==> config.mk <==
export PLATFORM = asap7
export DESIGN_NAME = program_loader
export DESIGN_NICKNAME = d
export VERILOG_FILES = /design/src/rtl/program_loader.sv
export SDC_FILE = /design/constraint.sdc
export NUM_CORES = 1
export LEC_CHECK = 0
export ABC_CLOCK_PERIOD_IN_PS = 780
export BUFFER_PORTS_ARGS = -buffer_cell BUFx2_ASAP7_75t_R
export CAP_MARGIN = 25
export CORE_MARGIN = 1
export CORE_UTILIZATION = 55
export CORNER = TC
export CTS_CLUSTER_DIAMETER = 5
export DETAILED_ROUTE_END_ITERATION = 6
export PLACE_DENSITY_LB_ADDON = 0.15
export REMOVE_ABC_BUFFERS = 1
export SLEW_MARGIN = 0
export SYNTH_ARGS = -nofsm -noshare
export SYNTH_HDL_FRONTEND = slang
export SYNTH_SLANG_ARGS = --single-unit
==> constraint.sdc <==
# times in ps, capacitances in fF
create_clock -name clock -period 780 [get_ports clock]
set_input_delay 0 -clock clock [delete_from_list [all_inputs] [get_ports clock]]
set_output_delay 0 -clock clock [all_outputs]
set_load 10 [all_outputs]
==> src/rtl/program_loader.sv <==
// Boot loader: receives a framed LE image over valid/ready bytes, writes 32-bit words to imem,
// holds the CPU in reset until the trailing XOR checksum verifies. Write strobe lags its byte by one cycle.
module program_loader #(
  parameter logic [31:0] BASE_ADDRESS = 32'h0000_0000,
  parameter int          MAX_WORDS    = 256
) (
  input  logic        clock,
  input  logic        reset,
  input  logic        rx_valid,
  input  logic [7:0]  rx_data,
  output logic        rx_ready,
  output logic        imem_we,
  output logic [31:0] imem_address,
  output logic [31:0] imem_data,
  output logic        cpu_reset,
  output logic        done,
  output logic        error
);

  typedef enum logic [2:0] {
    S_HEADER,
    S_DATA,
    S_CHECK,
    S_DONE,
    S_ERROR
  } state_t;

  state_t      state_q, state_d;
  logic [1:0]  cnt_q, cnt_d;
  logic [31:0] count_q, count_d;
  logic [31:0] word_q, word_d;
  logic [31:0] idx_q, idx_d;
  logic [7:0]  csum_q, csum_d;
  logic        we_q, we_d;
  logic [31:0] addr_q, addr_d;
  logic [31:0] data_q, data_d;
  logic        cpu_reset_q, cpu_reset_d;
  logic        done_q, done_d;
  logic        error_q, error_d;

  logic        fire;
  logic [31:0] hdr_shift;
  logic [31:0] word_shift;

  assign rx_ready   = (state_q == S_HEADER) || (state_q == S_DATA) || (state_q == S_CHECK);
  assign fire       = rx_valid && rx_ready;
  // Bytes arrive LSB first, so shifting in from the top leaves the word in LE order after four bytes.
  assign hdr_shift  = {rx_data, count_q[31:8]};
  assign word_shift = {rx_data, word_q[31:8]};

  always_comb begin
    state_d     = state_q;
    cnt_d       = cnt_q;
    count_d     = count_q;
    word_d      = word_q;
    idx_d       = idx_q;
    csum_d      = csum_q;
    we_d        = 1'b0;
    addr_d      = addr_q;
    data_d      = data_q;
    cpu_reset_d = cpu_reset_q;
    done_d      = done_q;
    error_d     = error_q;

    case (state_q)
      S_HEADER: begin
        if (fire) begin
          count_d = hdr_shift;
          cnt_d   = cnt_q + 2'd1;
          if (cnt_q == 2'd3) begin
            if (hdr_shift == 32'd0) begin
              state_d = S_CHECK;
            end else if (hdr_shift > 32'(MAX_WORDS)) begin
              state_d = S_ERROR;
              error_d = 1'b1;
            end else begin
              state_d = S_DATA;
            end
          end
        end
      end
      S_DATA: begin
        if (fire) begin
          word_d = word_shift;
          csum_d = csum_q ^ rx_data;
          cnt_d  = cnt_q + 2'd1;
          if (cnt_q == 2'd3) begin
            we_d   = 1'b1;
            data_d = word_shift;
            addr_d = BASE_ADDRESS + {idx_q[29:0], 2'b00};
            idx_d  = idx_q + 32'd1;
            if (idx_q + 32'd1 == count_q) state_d = S_CHECK;
          end
        end
      end
      S_CHECK: begin
        if (fire) begin
          if (rx_data == csum_q) begin
            state_d     = S_DONE;
            done_d      = 1'b1;
            cpu_reset_d = 1'b0;
          end else begin
            state_d = S_ERROR;
            error_d = 1'b1;
          end
        end
      end
      default: ;
    endcase
  end

  always_ff @(posedge clock) begin
    if (reset) begin
      state_q     <= S_HEADER;
      cnt_q       <= 2'd0;
      count_q     <= 32'd0;
      word_q      <= 32'd0;
      idx_q       <= 32'd0;
      csum_q      <= 8'd0;
      we_q        <= 1'b0;
      addr_q      <= BASE_ADDRESS;
      data_q      <= 32'd0;
      cpu_reset_q <= 1'b1;
      done_q      <= 1'b0;
      error_q     <= 1'b0;
    end else begin
      state_q     <= state_d;
      cnt_q       <= cnt_d;
      count_q     <= count_d;
      word_q      <= word_d;
      idx_q       <= idx_d;
      csum_q      <= csum_d;
      we_q        <= we_d;
      addr_q      <= addr_d;
      data_q      <= data_d;
      cpu_reset_q <= cpu_reset_d;
      done_q      <= done_d;
      error_q     <= error_d;
    end
  end

  assign imem_we      = we_q;
  assign imem_address = addr_q;
  assign imem_data    = data_q;
  assign cpu_reset    = cpu_reset_q;
  assign done         = done_q;
  assign error        = error_q;

endmodule

==> metrics.md, run 1 <==
| Metric | Value |
|---|---|
| Outcome | finished, final reports clean |
| Peak Freq | 2070 MHz |
| Via count | 7963 |
| Post-Route WL | 2242 um |
| Post-DR wirelength/cell | 2.053 um |
| Worst Path Required | 850 ps |
| Worst-Margin Slew | 264.6 ps |
| Distinct cells, synth | 37 |
| Post-route cell area | 130.8 sq um |
| RSZ-0062 raised after global routing | false |
| Initial Util | 56.44% |
| Synth Register Bits | 167 |
| HPWL after DPL | 1497 um |
| CP Launch Type | flop |
| Crit share post-route | 61.93% |
| Layout Cells excl Fill | 1092 |
| WL M4 | 184 um |
| Share of cells above drive strength 1 | 41.58% |
| Vias in the first global route | 7386 |
| Total negative slack | 0 ps |
| Post-route ant nets | 0 |
| Relative slew margins | 17.31% |
| Placed instance area | 122.0 sq um |
| Mean Syn Cell Area | 0.1311 sq um |
| Hold-fix buffers, CTS | 38 |
| Crit path kind | flop to flop |
| CTS tree | built |
| Util after Layout | 62.68% |
| Post-Syn Area | 117.8 sq um |
| Syn Inst Count | 898 |
| TritonCTS Sinks | 167 |
| PortBufs | 77 |
| Largest net degree at the start of global routing | 106 |
| Crit end category | flop |
| Placed insts | 1021 |
| Worst Skew | 6.598 ps |
| Detailed-route vias per instance | 7.292 |
| Max-cap viol count | 0 |
| # diodes | 0 |
| M2 Wirelength | 917 um |
| Yosys warnings | 1 |
| Worst EP arrival | 553 ps |
| GRT Total Usage | 9.902% |
| M3 routed WL | 1084 um |
| GRT Residual Overflow | 0 |
| DRC Markers | 0 |
| Worst min-delay path category | input port to flop |
| Slew Viols, Final | 0 |
| PD cells | 5714 mW/mm^2 |
| Peak VDD IR | 2159 uV |
| Die Span Y | 16.63 um |
| First-pass GRT wire length | 3606 um |
| Layout area overhead | 11.06% |
| Die Span X | 16.63 um |
| H-tree levels | 4 |
| Die ar. | 276.6 sq um |
| Nets | 984 |
| Root Driver | BUFx4 |
| Post-synthesis sequential area ratio | 41.35% |
| Num CTS Buffers | 17 |
| Skew-Pair Late Insertion Delay | 87 ps |
| IO Count | 80 |
| Leakage power | 128.2 nW |
| Starting DRT DRC Count | 230 |
| DRT Pass-1 Iters | 4 |
| Worst-path maximum fanout | 13 |
| Clock-pin slew on the worst setup and hold paths | 18 ps |
| PostCTS Resize Cnt | 0 |
| Area of the core | 208.6 sq um |
| Min Tclk post-route | 483.0 ps |
| Final setup fails | 0 |
| Core Rows | 53 |
| Final hold viol count | 0 |
| Total Power Consumption | 747.3 uW |
| Clock Tree Buf Depth | 2 |
| Routability Congestion | 0.5559 |
| # Post-CTS Setup Buffers | 0 |
state kept, by name (all words and copies together), names as in the netlist:
signal,count
imem_we,1
count_q,32
word_q,24
cpu_reset,1
idx_q,32
imem_address,30
state_q,3
error,1
done,1
cnt_q,2
imem_data,32
csum_q,8
worst paths after layout:
check                        startpoint                  endpoint  slack (ps)  cells past startpoint
setup / recovery  idx_q[2]$_SDFFE_PP0P_   state_q[1]$_SDFFE_PP0P_         297                      8
hold reg to reg      error$_SDFFE_PP0P_        error$_SDFFE_PP0P_          69                      2
hold / removal               rx_data[4]  count_q[28]$_SDFFE_PP0P_           7                      5
setup reg to reg  idx_q[2]$_SDFFE_PP0P_   state_q[1]$_SDFFE_PP0P_         297                      8
where the power goes:
group | switching, mW | internal, mW | leakage [nW]
registers | 0.0307 | 0.304 | 36.8
logic | 0.0916 | 0.103 | 84.2
clock network | 0.108 | 0.110 | 7.24
cells in the mapped netlist:
library cell  instances  share of area (%)
AND5x1                5               0.50
NOR2x2                2               0.25
NOR3x1                1               0.14
OR2x2                20                1.5
AOI21x1               8               0.79
OA211x2             121                 12
AND3x1               24                1.8
AO32x1                1              0.099
BUFx6f                3               0.37
AO221x1               3               0.37
AO31x2                1               0.20
OA22x2                2               0.25
AND4x1               10               0.87
OAI21x1              13                1.3
OR3x2                 1              0.087
XNOR2x2              43                5.9
NOR2x1               22                1.6
INVx1               123                4.6
AOI221x1              1               0.17
NAND2x1              99                7.4
OR5x2                 1               0.11
OR5x1                 2               0.20
OR2x4                 2               0.20
AO21x1               48                3.6
AOI211x1              1               0.15
OR3x1                21                1.6
BUFx3                 1              0.074
BUFx2                63                3.9
NAND3x1               1               0.14
DFFHQNx1            167                 41
AO22x2                2               0.25
OA21x2               16                1.4
AND2x2               20                1.5
XOR2x2               24                3.3
OR4x1                23                2.0
XNOR2x1               2               0.30
TIELOx1               1              0.037
kinds of logic (layout without fill, tap and decap cells):
kind of cell	after synthesis	count (layout)	share of synthesized area, %
compound gates	217	217	20.50
simple gates	254	254	19.77
buf+inv	190	277	8.914
other cells	1	2	0.03714
xor+xnor	69	69	9.422
flops	167	167	41.35
worst max-delay path, cell delays in order, from the launching register on:
cell and delay, ps:
DFFHQNx1 75, OR4x1 70, OR3x1 78, OR3x1 62
OR4x1 56, XNOR2x1 17, AND5x1 43, AO31x2 30
OA211x2 29
layout by cell type, fill, tap and decap left out, drive strengths merged:
cell type,Yosys,layout
AO221,3,3
DFFHQN,167,167
AOI221,1,1
NAND3,1,1
OR3,22,22
AND3,24,24
AOI211,1,1
BUF,67,142
OA21,16,16
AO21,48,48
OR5,3,3
OR2,22,22
XNOR2,45,45
AO22,2,2
NOR2,24,24
NAND2,99,99
OA22,2,2
AO32,1,1
AO31,1,1
OAI21,13,13
OA211,121,121
NOR3,1,1
AND4,10,10
AOI21,8,8
XOR2,24,24
AND5,5,5
TIELO,1,2
OR4,23,23
AND2,20,20
CKINVDC,0,4
INV,123,131
routing by layer:
metal / GRT usage (%) / part of all wire, % / up-vias
M7: 0 / 0 / -
M6: 0 / 0 / 0
M5: 2.205 / 2.5 / 0
M4: 2.677 / 8.2 / 63
M3: 19.68 / 48 / 415
M2: 23.73 / 41 / 4335
M1: - / - / 3150
cell type report:
class / count / area, sq um
clock inverters: 12 / 2.129
repair buffers: 122 / 9.040
inverters: 123 / 5.409
flip-flops and latches: 167 / 48.70
multi-input cells: 540 / 58.52
fillers: 1101 / 77.86
tie cells: 2 / 0.08748
well taps: 106 / 3.091
clock buffers: 20 / 3.805
stage by stage:
step / hold WS [ps] / setup slack (ps)
floorplan: -5.291 / 36.06
global placement: 40.78 / 309.2
CTS: 0.3690 / 301.2
detailed placement: 43.42 / 303.3
finish: 6.725 / 297.0
global route: 0.7666 / 285.7
Note: power is estimated with default switching activity, not from simulation.
==> run 2: changes to the inputs <==
--- a/config.mk
+++ b/config.mk
@@ -5,11 +5,11 @@
 export SDC_FILE = /design/constraint.sdc
 export NUM_CORES = 1
 export LEC_CHECK = 0
-export ABC_CLOCK_PERIOD_IN_PS = 780
+export ABC_CLOCK_PERIOD_IN_PS = 390
 export BUFFER_PORTS_ARGS = -buffer_cell BUFx2_ASAP7_75t_R
 export CAP_MARGIN = 25
 export CORE_MARGIN = 1
-export CORE_UTILIZATION = 55
+export CORE_UTILIZATION = 54
 export CORNER = TC
 export CTS_CLUSTER_DIAMETER = 5
 export DETAILED_ROUTE_END_ITERATION = 6
==> constraint.sdc (replaced) <==
# times in ps, capacitances in fF
create_clock -name clock -period 390 [get_ports clock]
set_input_delay 0 -clock clock [delete_from_list [all_inputs] [get_ports clock]]
set_output_delay 0 -clock clock [all_outputs]
set_load 10 [all_outputs]
==> run 2 against run 1 <==
Net effect: the flow now finishes with violations (setup timing); cell area is 4.3% higher; die area is 1.6% higher; utilization is 0.99 points higher; hold slack worse by 3.8 ps; total power is 110% higher; highest routed layer unchanged; sequential share of layout area is 1.5 points lower; maximum frequency is 23% higher; sequential cell count stayed put.
==> metrics.md, run 2 (synthesized netlist as in run 1, its figures left out) <==
| Metric | Value |
|---|---|
| Nets | 1043 (+6.0%) |
| Crit end category | flop |
| Slew Viols, Final | 0 (unchanged) |
| TritonCTS Sinks | 167 (unchanged) |
| Die Span X | 16.77 um (+0.81%) |
| Starting DRT DRC Count | 241 (+4.8%) |
| Root Driver | BUFx4 |
| Post-route cell area | 136.4 sq um (+4.3%) |
| PD cells | 11260 mW/mm^2 (+97%) |
| Seq. cell area | 48.70 sq um (unchanged) |
| Min Tclk post-route | 393.5 ps (-89.51 ps) |
| Fillers | 1106 (+0.45%) |
| Layout area overhead | 15.79% |
| RSZ-0062 raised after global routing | true |
| Clock Tree Buf Depth | 2 (unchanged) |
| Skew-Pair Late Insertion Delay | 86 ps (about the same) |
| Multi-input gate area | 58.55 sq um (about the same) |
| Worst EP arrival | 468 ps (-86 ps) |
| Via count | 8201 (+3.0%) |
| Max-cap viol count | 0 (unchanged) |
| DRC Markers | 0 (unchanged) |
| Final setup fails | 2 (+2) |
| DRT Pass-1 Iters | 4 (unchanged) |
| Post-route ant nets | 0 (unchanged) |
| Initial Util | 54.99% (-1.5 points) |
| Relative slew margins | 37.03% (+20 points) |
| Crit share post-route | 100.9% (+39 points) |
| First-pass GRT wire length | 3706 um (+2.8%) |
| IO Count | 80 (unchanged) |
| Commonest non-fill, non-tap cell in the layout | DFFHQNx1 |
| Util after Layout | 63.67% (+0.99 points) |
| H-tree levels | 4 (unchanged) |
| Post-Route WL | 2343 um (+4.5%) |
| Post-DR wirelength/cell | 2.034 um (-0.94%) |
| PnR worst setup slack | -3.506 ps (-300.5 ps) |
| Detailed-route vias per instance | 7.119 (-2.4%) |
| CP Launch Type | flop |
| Share of cells above drive strength 1 | 45.02% (+3.4 points) |
| Die ar. | 281.1 sq um (+1.6%) |
| GRT Residual Overflow | 0 (unchanged) |
| Die Span Y | 16.77 um (+0.81%) |
| GRT Total Usage | 10.06% (+0.16 points) |
| HPWL after DPL | 1610 um (+7.5%) |
| Violated checks | setup timing |
| Placed instance area | 127.5 sq um (+4.5%) |
| Vias in the first global route | 7817 (+5.8%) |
| Clock-pin slew on the worst setup and hold paths | 19 ps (about the same) |
| Worst-path maximum fanout | 8 (-5) |
| Crit path kind | flop to flop |
| Worst Skew | 5.993 ps (-0.6051 ps) |
| Final hold viol count | 0 (unchanged) |
| CTS tree | built |
| # diodes | 0 (unchanged) |
| Worst-Margin Slew | 201.5 ps (-63.10 ps) |
| Worst hold slack | 2.938 ps (-3.787 ps) |
| Worst Path Required | 464 ps (-386 ps) |
| Commonest cells after routing, fill and taps aside | 167 x DFFHQNx1, 122 x INVx1, 121 x OA211x2, 114 x BUFx2, 99 x NAND2x1 |
| Core Rows | 54 (+1.9%) |
| Outcome | complete, but fails checks |
| Area of the core | 214.2 sq um (+2.6%) |
| Peak Freq | 2541 MHz (+23%) |
| Largest net degree at the start of global routing | 136 (+28%) |
| Leakage power | 143.1 nW (+12%) |
| PortBufs | 77 (unchanged) |
| Num CTS Buffers | 17 (unchanged) |
| Worst min-delay path category | input port to flop |
| Routability Congestion | 0.5805 (+4.4%) |
| Peak VDD IR | 4014 uV (+86%) |
run 2: worst paths after layout:
check / endpoint / slack, ps / cells past startpoint / start
max: state_q[0]$_SDFFE_PP0P_ / -4 / 9 / idx_q[7]$_SDFFE_PP0P_
min: word_q[24]$_SDFFE_PP0P_ / 3 / 6 / rx_data[0]
max reg2reg: state_q[0]$_SDFFE_PP0P_ / -4 / 9 / idx_q[7]$_SDFFE_PP0P_
min reg2reg: cpu_reset$_SDFFE_PP1P_ / 66 / 2 / cpu_reset$_SDFFE_PP1P_
run 2: power by group:
part	total [mW]	leakage (nW)	switching [mW]	internal, mW
clock network	0.468	8.12	0.218	0.250
registers	0.672	36.8	0.0640	0.608
logic	0.395	98.2	0.186	0.208
total	1.54	143	0.468	1.07
run 2: timing repair:
action                                  CTS  global route
endpoints found under the setup margin    4             4
pin swaps                                 5             3
setup buffers                             2             2
hold buffers                             36             1
resized for setup                         1             1
endpoints found under the hold margin    54             4
run 2: metal layers:
layer  routed length (um)  up-vias  global-route usage (%)  share of wire, %
M7                      0        -                       0                 0
M6                      0        0                       0                 0
M5                     50        0                   2.233               2.1
M4                    181       66                   2.573               7.7
M3                   1150      418                   20.54                49
M2                    961     4450                   23.61                41
M1                      -     3267                       -                 -
run 2: per-stage QoR:
step | std cells | TNS (ps) | setup WS (ps) | power [mW]
3_5_place_dp | 1080 | -11.43 | -7.050 | 1.074
5_1_grt | 1152 | -39.93 | -13.93 | 1.572
4_1_cts | 1149 | -3.506 | -2.225 | 1.535
2_1_floorplan | 832 | -28395 | -353.9 | 1.018
3_3_place_gp | 1080 | -3.305 | -3.305 | 1.069
6_report | 1152 | -6.061 | -3.506 | 1.536
run 2: cell type report:
class | instances | area share, %
timing repair buffer | 181 | 10.78
clock inverter | 12 | 1.112
tie | 2 | 0.06416
clock buffer | 19 | 3.112
tap | 108 | 2.310
inverter | 123 | 3.967
multi-input combinational | 540 | 42.94
sequential | 167 | 35.71
run 2: critical path: stages, from the launching register on:
cell	delay (ps)
DFFHQNx1	63
OR5x2	61
OR3x2	48
OR4x1	47
XNOR2x2	32
AND4x1	26
AND5x1	40
AO31x2	29
BUFx3	20
AOI221x1	13
==> run 3: changes to the inputs <==
--- a/config.mk
+++ b/config.mk
@@ -9,12 +9,13 @@
 export BUFFER_PORTS_ARGS = -buffer_cell BUFx2_ASAP7_75t_R
 export CAP_MARGIN = 25
 export CORE_MARGIN = 1
-export CORE_UTILIZATION = 54
+export CORE_UTILIZATION = 50
 export CORNER = TC
 export CTS_CLUSTER_DIAMETER = 5
 export DETAILED_ROUTE_END_ITERATION = 6
 export PLACE_DENSITY_LB_ADDON = 0.15
 export REMOVE_ABC_BUFFERS = 1
+export SKIP_CTS_REPAIR_TIMING = 1
 export SLEW_MARGIN = 0
 export SYNTH_ARGS = -nofsm -noshare
 export SYNTH_HDL_FRONTEND = slang
==> run 3 against run 2 <==
Net effect: the flow still finishes with violations (setup timing); combinational power decreased by 2%; register-to-register slack got worse by 6 ps; setup slack got worse by 6.1 ps; sequential share of layout area decreased by 0.65 points; critical path type unchanged; critical endpoint unchanged; largest power group unchanged.
==> metrics.md, run 3 (synthesized netlist as in run 1, its figures left out) <==
| Metric | Value |
|---|---|
| Outcome | complete, but fails checks |
| Violated checks | setup timing |
| Worst hold slack | 3.269 ps (+0.3307 ps) |
| First-pass GRT wire length | 3637 um (-1.9%) |
| Crit path kind | flop to flop |
| Final hold viol count | 0 (unchanged) |
| Min Tclk post-route | 399.6 ps (+6.091 ps) |
| Core Rows | 56 (+3.7%) |
| Largest net degree at the start of global routing | 84 (-38%) |
| Placed instance area | 128.1 sq um (+0.43%) |
| Worst min-delay path category | input port to flop |
| WL M4 | 165 um (-8.8%) |
| GRT Total Usage | 9.269% (-0.79 points) |
| Post-Route WL | 2331 um (-0.51%) |
| Post-DR wirelength/cell | 2.006 um (-1.4%) |
| Post-route cell area | 138.9 sq um (+1.8%) |
| Multi-input gate area | 58.55 sq um (unchanged) |
| Placed insts | 1091 (+1.0%) |
| Post-route ant nets | 0 (unchanged) |
| Die Span Y | 17.35 um (+3.5%) |
| RSZ-0062 raised after global routing | true |
| Leakage power | 146.0 nW (+2.0%) |
| Crit path launch | idx_q[3]$_SDFFE_PP0P_ |
| Share of cells above drive strength 1 | 45.33% (+0.31 points) |
| Final setup fails | 4 (+2) |
| Die ar. | 300.9 sq um (+7.0%) |
| Crit end category | flop |
| Num CTS Buffers | 17 (unchanged) |
| Total negative slack | -23.75 ps (-17.69 ps) |
| Worst hold start | rx_data[1] |
| PnR worst setup slack | -9.597 ps (-6.091 ps) |
| Via count | 8101 (-1.2%) |
| Fillers | 1203 (+8.8%) |
| Clock Tree Buf Depth | 2 (unchanged) |
| Logic pwr share | 24.1% (-1.6 points) |
| Initial Util | 50.97% (-4.0 points) |
| Relative slew margins | 46.37% (+9.3 points) |
| Worst EP arrival | 474 ps (+7 ps) |
| DRC Markers | 0 (unchanged) |
| M2 Wirelength | 1003 um (+4.4%) |
| Sw power | 476.1 uW (+1.7%) |
| Worst-path maximum fanout | 5 (-3) |
| Clock group share of total power | 34.4% (+3.9 points) |
| Starting DRT DRC Count | 188 (-22%) |
| Total Power Consumption | 1.617 mW (+5.3%) |
| Layout area overhead | 17.91% |
| GRT Residual Overflow | 0 (unchanged) |
| Die Span X | 17.35 um (+3.5%) |
| Vias in the first global route | 7256 (-7.2%) |
| Worst R2R Setup Slack | -10 ps (-6 ps) |
| Peak VDD IR | 4194 uV (+4.5%) |
| Max-cap viol count | 0 (unchanged) |
| Sw frac | 29.44% (-1.1 points) |
| M3 routed WL | 1100 um (-4.3%) |
| Peak Freq | 2503 MHz (-1.5%) |
| Nets | 1049 (+0.58%) |
| Seq. cell area | 48.70 sq um (unchanged) |
| Crit share post-route | 102.5% (+1.6 points) |
| H-tree levels | 4 (unchanged) |
| Routability Congestion | 0.5947 (+2.4%) |
| IO Count | 80 (unchanged) |
| Skew-Pair Late Insertion Delay | 86 ps (about the same) |
| Area of the core | 231.1 sq um (+7.9%) |
| Crit Reg-Reg Startpoint | idx_q[3]$_SDFFE_PP0P_ |
| Root Driver | BUFx4 |
| PD cells | 11650 mW/mm^2 (+3.4%) |
| CP Launch Type | flop |
| DRT Pass-1 Iters | 4 (unchanged) |
| Clock-pin slew on the worst setup and hold paths | 19 ps (about the same) |
| CTS tree | built |
| Sequential cell fraction of total power | 41.5% (-2.3 points) |
| Detailed-route vias per instance | 6.972 (-2.1%) |
| Worst Skew | 5.928 ps (-0.06488 ps) |
| Worst Path Required | 465 ps (about the same) |
| Worst-Margin Slew | 171.6 ps (-29.89 ps) |
| HPWL after DPL | 1558 um (-3.2%) |
| Layout Cells excl Fill | 1162 (+0.87%) |
| # diodes | 0 (unchanged) |
| Int Pwr | 1.141 mW (+6.9%) |
| PortBufs | 77 (unchanged) |
| TritonCTS Sinks | 167 (unchanged) |
| Slew Viols, Final | 0 (unchanged) |
| Commonest non-fill, non-tap cell in the layout | DFFHQNx1 |
| Commonest cells after routing, fill and taps aside | 167 x DFFHQNx1, 122 x INVx1, 121 x OA211x2, 113 x BUFx2, 99 x NAND2x1 |
==> run 3: cell types whose count changed in the layout (fill, tap and decap cells not counted), sizes merged <==
cell | before | now
INV | 134 | 127
BUF | 200 | 209
CKINVDC | 1 | 5
==> run 3: power groups by stage <==
stage,logic [mW],clock network [mW],registers [mW]
2_1_floorplan,0.341,0,0.677
3_3_place_gp,0.379,0,0.691
3_5_place_dp,0.381,0,0.691
4_1_cts,0.383,0.562,0.672
5_1_grt,0.410,0.577,0.674
6_report,0.389,0.557,0.671
==> run 3: worst paths after layout <==
| path | to | depth (start not counted) |
|---|---|---|
| setup / recovery | state_q[0]$_SDFFE_PP0P_ | 10 |
| hold / removal | word_q[25]$_SDFFE_PP0P_ | 6 |
| setup reg to reg | state_q[0]$_SDFFE_PP0P_ | 10 |
| hold reg to reg | cpu_reset$_SDFFE_PP1P_ | 2 |
==> run 3: stage by stage <==
| step | setup WS [ps] | utilization [%] |
|---|---|---|
| finish | -9.597 | 60.10 |
| global route | -16.82 | 60.10 |
| CTS | -14.94 | 58.80 |
| detailed placement | -12.07 | 55.43 |
| global placement | -8.566 | 55.43 |
| floorplan | -353.9 | - |
==> run 3: per-layer routing <==
| metal | global-route usage, % | part of all wire (%) | up-vias |
|---|---|---|---|
| M1 | - | - | 3279 |
| M2 | 22.93 | 43 | 4411 |
| M3 | 17.46 | 47 | 339 |
| M4 | 2.621 | 7.1 | 72 |
| M5 | 2.510 | 2.7 | 0 |
| M6 | 0 | 0 | 0 |
| M7 | 0 | 0 | - |
==> run 3: cell type report <==
type / instances / area share [%]
Inverter: 123 / 3.895
Tie cell: 2 / 0.06300
Multi-Input combinational cell: 540 / 42.17
Tap cell: 112 / 2.352
Clock buffer: 22 / 4.000
Clock inverter: 9 / 1.606
Sequential cell: 167 / 35.07
Timing Repair Buffer: 187 / 10.85
==> run 3: critical path, stage by stage, from the launching register on <==
cell      delay [ps]
DFFHQNx1          63
OR4x1             50
OR3x2             48
BUFx3             29
XNOR2x2           29
XNOR2x2           29
AND4x1            30
AND5x1            45
AO31x2            29
BUFx3             21
AOI221x1          13
